[config.mk]
export PLATFORM = ihp-sg13g2
export DESIGN_NAME = rv_fetch_buffer
export DESIGN_NICKNAME = d
export VERILOG_FILES = /design/src/rtl/rv_pkg.sv /design/src/rtl/rv_fetch_buffer.sv
export SDC_FILE = /design/constraint.sdc
export NUM_CORES = 1
export LEC_CHECK = 0
export BUFFER_PORTS_ARGS = -buffer_cell sg13g2_buf_2
export CORE_AREA = 20 20 291 294
export CTS_BUF_LIST = sg13g2_buf_16
export DETAILED_ROUTE_END_ITERATION = 10
export DIE_AREA = 0 0 311 314
export PLACE_DENSITY = 0.75
export SYNTH_ARGS = -nofsm -noshare
export SYNTH_HDL_FRONTEND = slang
export SYNTH_SLANG_ARGS = --single-unit
[constraint.sdc]
create_clock -name i_clk -period 1.9 [get_ports i_clk]
set_input_delay 0 -clock i_clk [delete_from_list [all_inputs] [get_ports i_clk]]
set_output_delay 0 -clock i_clk [all_outputs]
set_load 0.03 [all_outputs]
[src/rtl/rv_pkg.sv]
// Shared RV32 fetch-path definitions: instruction-length marker and halfword entry layout.
package rv_pkg;

   localparam logic [1:0] RV32_OPC_DET   = 2'b11;
   localparam int         INSTR_HW_WIDTH = 16;

   typedef struct packed {
      logic [INSTR_HW_WIDTH-1:0] data;
      logic [31:0]               pc;
      logic                      bp;
   } fetch_entry_t;

endpackage

[src/rtl/rv_fetch_buffer.sv]
// Instruction prefetch buffer: halfword FIFO between the fetcher and decode,
// presenting one complete RVC or 32-bit instruction at a time.
module rv_fetch_buffer
   import rv_pkg::*;
#(
   parameter int INSTR_BUF_ADDR_SIZE = 2
) (
   input  logic        i_clk,
   input  logic        i_reset_n,
   input  logic        i_flush,
   input  logic        i_stall,
   input  logic        i_pc_select,
   input  logic        i_ack,
   input  logic [31:0] i_data,
   input  logic [31:0] i_fetch_pc,
   input  logic        i_branch_pred,
   output logic        o_free_dword_or_more,
   output logic [31:0] o_pc_incr,
   output logic [31:0] o_pc,
   output logic        o_branch_pred,
   output logic [31:0] o_instruction,
   output logic        o_ready
);

   localparam int          PTR_W = INSTR_BUF_ADDR_SIZE + 1;
   localparam int unsigned DEPTH = 2 ** PTR_W;

   fetch_entry_t     buf_q [DEPTH];
   logic [PTR_W-1:0] rd_ptr;
   logic [PTR_W-1:0] wr_ptr;
   logic [PTR_W:0]   count;
   logic [31:0]      fetch_pc_q;
   logic             bp_q;

   fetch_entry_t     h0;
   fetch_entry_t     h1;
   logic             is32;
   logic             complete;
   logic             clear;
   logic [1:0]       push_cnt;
   logic [1:0]       pop_cnt;

   assign h0    = buf_q[rd_ptr];
   assign h1    = buf_q[rd_ptr + PTR_W'(1)];
   assign is32  = (h0.data[1:0] == RV32_OPC_DET);
   assign clear = i_flush | i_pc_select;

   always_comb begin
      complete = is32 ? (count >= (PTR_W+1)'(2)) : (count != '0);
      o_ready  = complete & ~clear;

      o_instruction = is32 ? {h1.data, h0.data} : {16'h0, h0.data};
      o_pc          = h0.pc;
      o_branch_pred = h0.bp;

      // Data arriving now belongs to the address registered last cycle.
      push_cnt = '0;
      if (i_ack && !clear) begin
         push_cnt = fetch_pc_q[1] ? 2'd1 : 2'd2;
      end

      pop_cnt = '0;
      if (o_ready && !i_stall) begin
         pop_cnt = is32 ? 2'd2 : 2'd1;
      end

      o_pc_incr            = i_fetch_pc[1] ? 32'd2 : 32'd4;
      o_free_dword_or_more = (count <= (PTR_W+1)'(DEPTH - 4));
   end

   always_ff @(posedge i_clk or negedge i_reset_n) begin
      if (!i_reset_n) begin
         rd_ptr     <= '0;
         wr_ptr     <= '0;
         count      <= '0;
         fetch_pc_q <= '0;
         bp_q       <= 1'b0;
         for (int unsigned i = 0; i < DEPTH; i++) begin
            buf_q[i] <= '0;
         end
      end else begin
         fetch_pc_q <= i_fetch_pc;
         bp_q       <= i_branch_pred;
         if (clear) begin
            count  <= '0;
            rd_ptr <= wr_ptr;
         end else begin
            if (push_cnt == 2'd2) begin
               buf_q[wr_ptr]              <= '{data: i_data[15:0],  pc: fetch_pc_q,         bp: bp_q};
               buf_q[wr_ptr + PTR_W'(1)]  <= '{data: i_data[31:16], pc: fetch_pc_q + 32'd2, bp: bp_q};
            end else if (push_cnt == 2'd1) begin
               buf_q[wr_ptr]              <= '{data: i_data[31:16], pc: fetch_pc_q,         bp: bp_q};
            end
            wr_ptr <= wr_ptr + PTR_W'(push_cnt);
            rd_ptr <= rd_ptr + PTR_W'(pop_cnt);
            count  <= count + (PTR_W+1)'(push_cnt) - (PTR_W+1)'(pop_cnt);
         end
      end
   end

endmodule

# --- Word level (Yosys, flattened, before mapping) ---
# Index checks and enable logic that the tools add are counted.
op_classes:
  addsub: 7
  multipliers: 0
  n_div: 0
  order_cmp: 8
  eq_ne: 3
  n_shift: 0
  mux: 24
  n_bitwise: 7
  n_reduce_logical: 9
op_table:
  columns: ["cell", "n"]
  rows:
  - ["392-bit bitwise mux", 3]
  - ["392-bit 2-to-1 mux", 2]
  - ["49-bit binary-select mux with 3-bit select", 2]
  - ["49-bit demux with 3-bit select", 2]
  - ["49-bit 2-to-1 mux", 6]
  - ["32-bit by 2-bit adder with 32-bit output, second input constant", 1]
  - ["32-bit 2-to-1 mux", 1]
  - ["4-bit greater-or-equal comparator, second input constant", 4]
  - ["3-bit inverter with 4-bit output", 4]
  - ["4-bit by 1-bit less-than comparator with 1-bit output, second input constant", 2]
  - ["2-bit 2-to-1 mux", 4]
  - ["3-bit by 1-bit adder with 3-bit output, second input constant", 2]
  - ["3-bit by 2-bit adder with 3-bit output", 2]
  - ["3-bit 2-to-1 mux", 2]
  - ["4-bit by 2-bit adder with 4-bit output", 1]
  - ["2-bit == test, second input constant", 2]
  - ["4-bit by 2-bit greater-or-equal comparator with 1-bit output, second input constant", 1]
  - ["4-bit by 3-bit <= comparator with 1-bit output, second input constant", 1]
  - ["1-bit logical AND", 4]
  - ["4-bit 2-to-1 mux", 1]
  - ["4-bit nonzero test", 1]
  - ["4-bit by 2-bit subtractor with 4-bit output", 1]
  - ["2-bit by 1-bit == test with 1-bit output, second input constant", 1]
  - ["1-bit zero test", 2]
  - ["6 further kinds", 6]
word_totals:
  reg_bits: 435
  latchBits: 0
  ramBits: 0
  romBits: 0
  in_bits: 71
  output_inout_bits: 99
  elab_cells: 87
  mem_count: 0

# --- Longest topological paths before layout ---
# Gate-level depths: netlist (run 1).
depth:
  depth_word: 11
  depth_mapped: 13
  ltp_nobuf: 7

# --- Least setup slack after synthesis (run 1) ---
# No wires, ideal clock.
synth_timing:
  path_kind: "flip-flop to flip-flop"
  startpoint: "register rd_ptr[2]"
  endpoint: "register count[2]"
  setup_time_ps: 116
  t_arrival_ps: 1364
  t_required_ps: 1784
  slack_ps: 420
  stages_incl_launch_ff: 12
  n_path_buf: 4
  synth_period_minus_slack_ps: 1480
  cell_sequence: "dfrbpq_1 buf_8 buf_16 mux4_1 mux2_2 buf_8 nand3_1 buf_8 xnor2_1 mux2_2 xnor2_1 and2_1"
synth_via:
  elab_chain_cells: 11
  elab_cells_between_ends: 12
  classes_between: "add/sub: 1; eq/ne: 1; mux: 7; bitwise: 2; reduce/logical: 1"
synth_rtl:
  columns: ["item", "line", "rtl"]
  rows:
  - ["from (decl)", "rv_fetch_buffer.sv:29", "logic [PTR_W-1:0] rd_ptr;"]
  - ["from (signal assigned)", "rv_fetch_buffer.sv:86", "rd_ptr <= wr_ptr;"]
  - ["from (signal assigned)", "rv_fetch_buffer.sv:95", "rd_ptr <= rd_ptr + PTR_W'(pop_cnt);"]
  - ["3-bit inverter with 4-bit output (implied by the code) (*)", "rv_fetch_buffer.sv:43", "assign h0 = buf_q[rd_ptr];"]
  - ["49-bit binary-select mux with 3-bit select (*)", "rv_fetch_buffer.sv:43", null]
  - ["49-bit 2-to-1 mux (implied by the code) (*) (2 in a row)", "rv_fetch_buffer.sv:43", null]
  - ["2-bit == test (*)", "rv_fetch_buffer.sv:45", "assign is32 = (h0.data[1:0] == RV32_OPC_DET);"]
  - ["1-bit 2-to-1 mux", "rv_fetch_buffer.sv:49", "complete = is32 ? (count >= (PTR_W+1)'(2)) : (count != '0);"]
  - ["1-bit AND", "rv_fetch_buffer.sv:50", "o_ready = complete & ~clear;"]
  - ["1-bit logical AND", "rv_fetch_buffer.sv:63", "if (o_ready && !i_stall) begin"]
  - ["2-bit 2-to-1 mux (*)", "rv_fetch_buffer.sv:63", null]
  - ["4-bit by 2-bit subtractor with 4-bit output (*)", "rv_fetch_buffer.sv:96", "count <= count + (PTR_W+1)'(push_cnt) - (PTR_W+1)'(pop_cnt);"]
  - ["4-bit 2-to-1 mux (*)", "rv_fetch_buffer.sv:84", "if (clear) begin"]
  - ["to (signal assigned)", "rv_fetch_buffer.sv:96", null]
  - ["to (decl)", "rv_fetch_buffer.sv:31", "logic [PTR_W:0] count;"]
# Every way passes the cells marked *; elsewhere a longest branch is shown, timed or not. The select of a mux whose other input is x is not followed.
# A chain may end at the register's enable or synchronous reset.

# --- Final worst setup path (run 1) ---
layout_timing:
  startpoint: "register fetch_pc_q[1]"
  endpoint: "register buf_q[330] (netlist name)"
layout_via:
  elab_chain_cells: 5
  elab_cells_between_ends: 7
  classes_between: "eq/ne: 2; mux: 3; reduce/logical: 2"
layout_rtl:
  columns: ["item", "line", "rtl"]
  rows:
  - ["from (decl)", "rv_fetch_buffer.sv:32", "logic [31:0] fetch_pc_q;"]
  - ["from (signal assigned)", "rv_fetch_buffer.sv:82", "fetch_pc_q <= i_fetch_pc;"]
  - ["2-bit 2-to-1 mux (*)", "rv_fetch_buffer.sv:59", "push_cnt = fetch_pc_q[1] ? 2'd1 : 2'd2;"]
  - ["2-bit 2-to-1 mux (*)", "rv_fetch_buffer.sv:58", "if (i_ack && !clear) begin"]
  - ["2-bit == test / 2-bit by 1-bit == test with 1-bit output (equally long branches)", "rv_fetch_buffer.sv:88, rv_fetch_buffer.sv:91", null]
  - ["2-bit nonzero test (no line)", null, null]
  - ["2-bit AND reduction (no line)", null, null]
  - ["to (signal, indexed assignment)", "rv_fetch_buffer.sv:89", "buf_q[wr_ptr] <= '{data: i_data[15:0], pc: fetch_pc_q, bp: bp_q};"]
  - ["to (signal, indexed assignment)", "rv_fetch_buffer.sv:90", "buf_q[wr_ptr + PTR_W'(1)] <= '{data: i_data[31:16], pc: fetch_pc_q + 32'd2, bp: bp_q};"]
  - ["to (signal, indexed assignment)", "rv_fetch_buffer.sv:92", "buf_q[wr_ptr] <= '{data: i_data[31:16], pc: fetch_pc_q, bp: bp_q};"]
  - ["to (decl)", "rv_fetch_buffer.sv:28", "fetch_entry_t buf_q [DEPTH];"]
# Every way passes the cells marked *; elsewhere a longest branch is shown, timed or not.

==> results of run 1 <==
stage by stage:
step | setup WS, ps | power (W) | instance area, µm² | utilization (%) | TNS, ps
6_report | 67.2 | 0.0372 | 45500 | 62.6 | 0
5_1_grt | -47.6 | 0.0384 | 45500 | 62.6 | -62.3
4_1_cts | 2.29 | 0.0371 | 45500 | 62.6 | 0
3_5_place_dp | 87.1 | 0.0293 | 41200 | 56.8 | 0
3_3_place_gp | 79.6 | 0.0290 | 41200 | 56.8 | 0
2_1_floorplan | 420 | 0.0266 | 40100 | - | 0
timing repair:
action                                  in CTS  in global routing
hold buffers                                71                  0
gates resized for setup                     22                 18
hold endpoints to repair                   158                  0
endpoints found under the setup margin      42                 56
gates cloned                                 0                  0
cells by family (layout without fill, tap and decap cells):
family | Yosys count | count (layout)
AOI/OAI and AO/OA | 337 | 337
xor gates and xnor gates | 15 | 15
buffers and inverters | 281 | 601
DFF | 435 | 435
muxes | 419 | 419
other | 1 | 30
and+or+nand+nor | 261 | 261
path summary, 6_finish.rpt:
kind	start	endpoint	slack [ps]	cells after the start
min reg2reg	buf_q[34]	buf_q[34]	280	2
max	fetch_pc_q[1]	buf_q[330]	70	8
min	i_pc_select	count[2]	80	4
min in group asynchronous	i_reset_n	buf_q[338]	380	2
max in group asynchronous	i_reset_n	fetch_pc_q[12]	720	6
max reg2reg	fetch_pc_q[1]	buf_q[330]	70	8
layout make-up:
cell class                      instances  share of cell area, %
Clock buffer                           66                   6.58
Inverter                               24                  0.291
Multi-Input combinational cell       1032                   34.9
Sequential cell                       435                   46.8
Tie cell                               30                  0.478
Timing Repair Buffer                  511                   11.0
critical path, stage by stage (launching register included):
cell	delay (ps)
dfrbpq_1	260
nor2_1	140
nand2_2	130
nor4_1	200
buf_1	210
buf_2	190
a22oi_1	90
dlygate4sd3_1	390
o21ai_1	70
registers in the layout (all words and copies together), names as in the netlist:
register and cells:
bp_q 1, buf_q 392, count 4, fetch_pc_q 32, rd_ptr 3, wr_ptr 3
synth_stat cells, types with 2 or more instances:
| cell | instances |
|---|---|
| xnor2_1 | 10 |
| or4_1 | 3 |
| buf_2 | 87 |
| mux2_1 | 289 |
| a221oi_1 | 7 |
| nand2_2 | 3 |
| mux2_2 | 2 |
| nand4_1 | 3 |
| and3_1 | 2 |
| o21ai_1 | 132 |
| and2_1 | 10 |
| nor2b_1 | 21 |
| nor2_2 | 3 |
| a21o_1 | 8 |
| nor3_1 | 10 |
| buf_8 | 19 |
| nand2b_1 | 7 |
| nand3_1 | 4 |
| or2_1 | 3 |
| mux4_1 | 128 |
| nand2_1 | 136 |
| buf_4 | 36 |
| buf_1 | 114 |
| inv_1 | 23 |
| a21oi_1 | 54 |
| dfrbpq_1 | 435 |
| xor2_1 | 5 |
| nor2_1 | 51 |
| a22oi_1 | 135 |
report_power, final:
| part | switching [W] | total [W] | internal, W |
|---|---|---|---|
| sequential | 0.00147 | 0.0186 | 0.0172 |
| combinational | 0.00476 | 0.0108 | 0.00608 |
| clock | 0.00265 | 0.00769 | 0.00505 |
| total | 0.00888 | 0.0372 | 0.0283 |
routing by layer:
layer	global-route usage [%]	wire length [µm]	up-vias
Metal5	0	115	-
Metal4	0.438	3960	15
Metal3	17.4	37400	577
Metal2	26.9	42200	7582
Metal1	-	-	7466
==> results.py, run 1 <==
metrics = {
    "run_status": {
        "status": "complete, no violations",
    },
    "floorplanning": {
        "fp.dieH_um": 314,
        "ios": 170,
        "nWellTaps": 0,
        "initial_utilization_pct": 55.0,
        "rows": 71,
        "die_area_um2": 97700,
        "die_x_um": 311,
        "core_um2": 72700,
    },
    "sta": {
        "final-setup-viol-count": 0,
        "tightest_slew_ps": 532,
        "maxSlewHeadroom_pct": 78.8,
        "maxSlewViolCount": 0,
        "rsz0062_at_grt": "yes",
        "fmax_mhz": 546,
        "final.min_clock_period_ps": 1830,
        "finalHoldViolCount": 0,
        "hold_slack_ps": 82.2,
        "period_share_pct": 96.5,
        "drv_fanout": 0,
        "skew_ps": 9.69,
    },
    "cts": {
        "cts_setup_buffers": 0,
        "cts_buffers": 64,
        "cts_sinks": 435,
        "clk_latency_ps": 290,
        "clk_path_buf_depth": 3,
        "cts-root-buf": "buf_16",
        "cts_max_level": 3,
        "path_clk_slew_ps": 30,
        "cts_tree": "done",
    },
    "cells_and_area": {
        "syn_to_final_growth_pct": 14.0,
        "seqCellArea_um2": 21300,
        "final_common_cell": "dfrbpq_1",
        "diodes": 0,
        "layoutNonFillerInstCount": 2098,
        "nFillCells": 3316,
        "drive_gt1_share_pct": 14.4,
        "final_cell_mix": "432 x dfrbpq_1, 289 x mux2_1, 222 x buf_1",
        "nets": 2169,
        "multi_input_area_um2": 15900,
    },
    "power_and_ir_drop": {
        "p_per_area_nw_per_um2": 817,
        "vdd_ir_drop_max_v": 0.0145,
        "power.leakage_nw": 2060,
    },
    "synthesis": {
        "synth_warnings": 1,
        "synthSimpleGateAreaFrac_pct": 5.26,
        "yosysSeqAreaShare_pct": 53.4,
        "syn_area_um2": 39900,
        "ys_ff_latch": 435,
        "synthMuxAreaShare_pct": 25.4,
        "synth_area_leaders": "dfrbpq_1 53%, mux2_1 13%, mux4_1 12%",
        "synth_xor_area_share_pct": 0.545,
        "synth_cells": 1749,
        "synthFlopType": "dfrbpq_1",
        "synth_top_area_share_pct": 53.4,
        "syn_avg_cell_area_um2": 22.8,
        "synth_top_area_cell": "dfrbpq_1",
        "synth_comb_area_leader": "multiplexers",
        "synth.distinct_cells": 38,
        "synth_compound_gate_area_share_pct": 8.44,
    },
    "critical_path": {
        "arrival_ps": 1980,
        "crit_fanout": 8,
        "critPathLaunchType": "flip-flop",
        "end_kind": "flip-flop",
        "critPathRequiredTime_ps": 2050,
        "path_class": "flip-flop to flip-flop",
    },
    "global_routing": {
        "gr-total-overflow": 0,
        "grt_pass1_vias": 16243,
        "grt_max_degree": 9,
        "grt_pass1_wl_mm": 126,
        "grt_usage_pct": 10.9,
        "antenna_found_initial": 0,
    },
    "place": {
        "place_inst": 1961,
        "hpwl_mm": 62.0,
        "port_buffers": 139,
        "gp_congestion": 0.520,
    },
    "detailed_routing": {
        "via_per_inst": 7.45,
        "postRouteAntennaNets": 0,
        "drt-total-wl_mm": 83.7,
        "wl_per_cell_um": 39.9,
        "dr.first_iter.drc_count": 1029,
        "vias": 15640,
        "dr.pass1.iters": 5,
        "drc": 0,
    },
    "worst_hold_path": {
        "hold_class": "primary input to flip-flop",
    },
    "job": {
        "maxCapViolations": 0,
    },
}
No activity file was read; power rests on OpenSTA's default activity.
==> inputs of run 2 (changes only) <==
- CORE_AREA: 20 20 291 294 -> 20 20 421 424
- DIE_AREA: 0 0 311 314 -> 0 0 441 444
- PLACE_DENSITY: 0.75 -> 0.39
==> run 2 against run 1 <==
Cell area increased by 0.55%. Global-route usage decreased by 4.4 points. Core utilization decreased by 34 points. Critical endpoint is now buf_q[285]. Largest power group unchanged.
==> results.py, run 2 (same netlist as run 1, synthesis figures left out) <==
metrics = {
    "cts": {
        "cts_max_level": 3,
        "cts_setup_buffers": 0,
        "clk_path_buf_depth": 3,
        "cts_tree": "done",
        "cts_buffers": 64,
        "cts-root-buf": "buf_16",
        "path_clk_slew_ps": 30,
        "clk_latency_ps": 300,
        "cts_sinks": 435,
    },
    "place": {
        "hpwl_mm": 73.4,
        "port_buffers": 139,
        "gp_congestion": 0.500,
        "place_inst": 1973,
    },
    "floorplanning": {
        "rows": 106,
        "fp.dieH_um": 444,
        "die_x_um": 441,
        "die_area_um2": 196000,
        "ios": 170,
        "nWellTaps": 0,
        "core_um2": 161000,
        "initial_utilization_pct": 24.9,
    },
    "cells_and_area": {
        "syn_to_final_growth_pct": 14.6,
        "fin_util_pct": 28.5,
        "nets": 2183,
        "final_common_cell": "dfrbpq_1",
        "drive_gt1_share_pct": 15.7,
        "reg_top3": "buf_q (392), fetch_pc_q (32), count (4)",
        "largest_reg_flops": 392,
        "diodes": 0,
        "layoutNonFillerInstCount": 2113,
        "nFillCells": 10378,
        "top_register": "buf_q",
        "final_cell_mix": "432 x dfrbpq_1, 289 x mux2_1, 209 x buf_2",
    },
    "detailed_routing": {
        "via_per_inst": 7.03,
        "wl_per_cell_um": 47.0,
        "vias": 14844,
        "drc": 0,
        "dr.first_iter.drc_count": 537,
        "dr.pass1.iters": 5,
        "drt-total-wl_mm": 99.4,
        "postRouteAntennaNets": 0,
    },
    "power_and_ir_drop": {
        "p_per_area_nw_per_um2": 818,
        "power.leakage_nw": 7500,
        "vdd_ir_drop_max_v": 0.0107,
    },
    "sta": {
        "final-setup-viol-count": 0,
        "drv_fanout": 0,
        "maxSlewViolCount": 0,
        "fmax_mhz": 560,
        "rsz0062_at_grt": "no",
        "skew_ps": 6.57,
        "final.min_clock_period_ps": 1780,
        "period_share_pct": 93.9,
        "tightest_slew_ps": 415,
        "maxSlewHeadroom_pct": 83.5,
        "finalHoldViolCount": 0,
    },
    "global_routing": {
        "grt_usage_pct": 6.50,
        "grt_pass1_vias": 16735,
        "grt_max_degree": 9,
        "gr-total-overflow": 0,
        "grt_pass1_wl_mm": 142,
        "antenna_found_initial": 3,
    },
    "critical_path": {
        "end_kind": "flip-flop",
        "slowest_stage": "dlygate4sd3_1",
        "critPathLaunchType": "flip-flop",
        "arrival_ps": 1960,
        "crit_path_max_incr_delay_ps": 400,
        "critPathRequiredTime_ps": 2070,
        "r2r_cells": 7,
        "path_cells": "buf_1, nor2_1, a21o_2, buf_2, a22oi_1, dlygate4sd3_1, o21ai_1",
        "path_class": "flip-flop to flip-flop",
        "crit_fanout": 7,
        "r2r_slack_ps": 120,
    },
    "run_status": {
        "status": "complete, no violations",
    },
    "worst_hold_path": {
        "hold_class": "primary input to asynchronous set/reset pin",
    },
    "job": {
        "maxCapViolations": 0,
    },
}
## run 2: power breakdown
| part | internal (W) | switching (W) |
|---|---|---|
| Sequential | 0.0172 | 0.00145 |
| Combinational | 0.00613 | 0.00488 |
| Clock | 0.00498 | 0.00283 |
## run 2: worst max-delay path, delay by kind of cell (launching register included)
kind / cells / cell delay, ps
compound gates: 3 / 420
buf+inv: 3 / 780
flops: 1 / 240
simple gates: 1 / 220
## run 2: metrics by stage
step	TNS [ps]	setup slack [ps]	cell area [µm²]	hold slack [ps]	total power (W)
after floorplan	0	420	40100	32.2	0.0266
after global routing	0	13.3	45800	48.1	0.0391
after detailed placement	0	136	41500	92.1	0.0298
after global placement	0	162	41500	91.8	0.0297
final	0	116	45800	56.2	0.0374
after CTS	-59.5	-25.7	45700	24.1	0.0378
## run 2: layout make-up
cell class,instances,area (µm²),area share (%)
tie cells,30,218,0.476
clock inverters,2,16.3,0.0357
inverters,24,132,0.289
flip-flops and latches,435,21300,46.6
repair buffers,525,5270,11.5
multi-input cells,1032,15900,34.7
clock buffers,65,2950,6.44
## run 2: final timing paths
| check | start | to |
|---|---|---|
| worst max-delay path | wr_ptr[0] | buf_q[285] |
| worst min-delay path | i_reset_n | buf_q[186] |
| max in group asynchronous | i_reset_n | buf_q[218] |
| worst min register to register | buf_q[134] | buf_q[134] |
| worst max register to register | wr_ptr[0] | buf_q[285] |
| min in group i_clk | i_stall | rd_ptr[1] |
## run 2: routing by layer
layer   routed length [µm]  track usage (%)  vias to the layer above
Metal3               48900             11.7                      131
Metal4                1060           0.0192                        4
Metal5                  28                0                        -
Metal2               49400             14.5                     7214
Metal1                   -                -                     7495
## run 2: what timing repair did
item / 4_1_cts / 5_1_grt
gates resized for setup: 14 / 13
setup endpoints to repair: 45 / 33
hold endpoints to repair: 160 / 0
hold buffers: 73 / 0
==> inputs of run 3 (changes only) <==
- CTS_CLUSTER_DIAMETER: default -> 200
- PLACE_DENSITY: 0.39 -> 0.4
- clock period: 1.9 -> 1.5 ns (I/O delays scaled with it)
==> run 3 against run 2 <==
First-iteration DRC count is 23% higher. The flow now finishes with violations (setup timing). Largest cell class unchanged. Clock power is 26% higher. Maximum frequency is 14% higher. Core utilization is 1.6 points higher. Via count is 2.1% higher. Critical endpoint is now count[2]. Total power is 31% higher. Worst setup slack worse by 180 ps. Critical path depth is 2 higher. Routed wire length hardly changed. Die area stayed put.
==> results.py, run 3 (same netlist as run 1, synthesis figures left out) <==
metrics = {
    "sta": {
        "drv_fanout": 0,
        "period_share_pct": 104,
        "setup_ws_ps": -66.5,
        "fmax_mhz": 638,
        "finalHoldViolCount": 0,
        "final-setup-viol-count": 4,
        "rsz0062_at_grt": "yes",
        "skew_ps": 11.7,
        "maxSlewHeadroom_pct": 88.7,
        "maxSlewViolCount": 0,
        "final.min_clock_period_ps": 1570,
        "hold_slack_ps": 112,
        "tightest_slew_ps": 283,
    },
    "detailed_routing": {
        "drt-total-wl_mm": 99.5,
        "dr.first_iter.drc_count": 662,
        "wl_per_cell_um": 45.4,
        "via_per_inst": 6.92,
        "postRouteAntennaNets": 0,
        "vias": 15152,
        "drc": 0,
        "wl_metal2_mm": 50.1,
        "dr.pass1.iters": 5,
        "wl_metal4_mm": 1.12,
        "wl_metal3_mm": 48.1,
    },
    "worst_hold_path": {
        "holdPathStages": 4,
        "hold_start": "i_flush",
        "hold_class": "primary input to flip-flop",
        "hold_end": "count[2]",
    },
    "power_and_ir_drop": {
        "p_per_area_nw_per_um2": 1010,
        "power.leakage_nw": 7390,
        "p_total_w": 0.0489,
        "vdd_ir_drop_max_v": 0.0339,
    },
    "place": {
        "port_buffers": 139,
        "gp_congestion": 0.501,
        "place_inst": 2033,
        "hpwl_mm": 73.6,
        "post_dp_cell_area_um2": 42800,
    },
    "run_status": {
        "failed_checks": "setup timing",
        "status": "finished with violations",
    },
    "cts": {
        "cts_buffers": 64,
        "clk_path_buf_depth": 3,
        "cts-root-buf": "buf_16",
        "cts_sinks": 435,
        "cts_max_level": 3,
        "path_clk_slew_ps": 30,
        "clk_latency_ps": 300,
        "cts_tree": "done",
    },
    "cells_and_area": {
        "multi_input_area_um2": 16000,
        "drive_gt1_share_pct": 22.2,
        "diodes": 0,
        "final_common_cell": "dfrbpq_1",
        "top_register": "buf_q",
        "seqCellArea_um2": 21300,
        "layoutNonFillerInstCount": 2190,
        "fin_util_pct": 30.1,
        "nets": 2260,
        "syn_to_final_growth_pct": 21.1,
        "largest_reg_flops": 392,
        "reg_top3": "buf_q (392), fetch_pc_q (32), count (4)",
        "stdcell_area_um2": 48300,
        "nFillCells": 10299,
        "final_cell_mix": "432 x dfrbpq_1, 283 x mux2_1, 188 x buf_2",
    },
    "critical_path": {
        "crit_fanout": 5,
        "path_buf_inv": 2,
        "path_class": "flip-flop to flip-flop",
        "reg2reg_to": "count[2]",
        "r2r_slack_ps": -70,
        "r2r_cells": 9,
        "path_cells": "buf_8, mux4_1, mux2_2, buf_1, and3_1, nand2_2, a221oi_1, xnor2_1, and2_1",
        "critPathRequiredTime_ps": 1680,
        "crit_family": "multiplexers",
        "critPathLaunchType": "flip-flop",
        "slowest_stage": "mux4_1",
        "worstReg2RegStart": "rd_ptr[2]",
        "crit_path_max_incr_delay_ps": 210,
        "arrival_ps": 1740,
        "end_kind": "flip-flop",
    },
    "global_routing": {
        "grt_max_degree": 9,
        "grt_pass1_wl_mm": 143,
        "grt_pass1_vias": 16822,
        "antenna_found_initial": 3,
        "grt_usage_pct": 6.49,
        "gr-total-overflow": 0,
    },
    "job": {
        "maxCapViolations": 0,
    },
    "floorplanning": {
        "die_area_um2": 196000,
        "nWellTaps": 0,
        "ios": 170,
        "die_x_um": 441,
        "initial_utilization_pct": 24.9,
        "core_um2": 161000,
        "fp.dieH_um": 444,
        "rows": 106,
    },
}
## run 3: what timing repair did
item,in CTS,in global routing
setup buffers,17,5
gates resized for setup,160,58
endpoints found under the hold margin,159,0
setup endpoints to repair,69,188
pin swaps,17,9
hold buffers,69,0
## run 3: worst max-delay path by stage
stage                              endpoint  cells past startpoint  startpoint
after floorplan                    count[2]                     11   rd_ptr[2]
after global placement             count[2]                      9   rd_ptr[2]
after detailed placement           count[2]                      8   rd_ptr[1]
after CTS                 o_instruction[25]                      8   rd_ptr[1]
after global routing       o_instruction[2]                      7   rd_ptr[1]
final                              count[2]                      9   rd_ptr[2]
## run 3: routing by layer
layer,vias to the layer above,share of wire (%),global-route usage (%)
Metal5,-,0.059,0
Metal4,6,1.1,0.0299
Metal3,150,48,11.4
Metal2,7312,50,14.8
Metal1,7684,-,-
## run 3: metrics by stage
stage / setup WS [ps] / TNS, ps
CTS: -42.4 / -324
floorplan: 19.7 / 0
finish: -66.5 / -125
detailed placement: -83.6 / -480
global route: -154 / -3630
global placement: -90.6 / -271
## run 3: layout make-up
| type | instances | area share [%] |
|---|---|---|
| Inverter | 24 | 0.285 |
| Clock inverter | 2 | 0.0338 |
| Timing Repair Buffer | 602 | 15.9 |
| Sequential cell | 435 | 44.1 |
| Multi-Input combinational cell | 1032 | 33.1 |
| Clock buffer | 65 | 6.10 |
| Tie cell | 30 | 0.450 |
## run 3: worst register-to-register path: stages, from the launching register on
cell,delay (ps)
dfrbpq_2,200
buf_8,80
mux4_1,210
mux2_2,170
buf_1,160
and3_1,160
nand2_2,60
a221oi_1,180
xnor2_1,130
and2_1,100
## run 3: report_power, final
part	switching, W	internal (W)
logic	0.00644	0.00902
clock network	0.00358	0.00631
registers	0.00179	0.0217
total	0.0118	0.0371
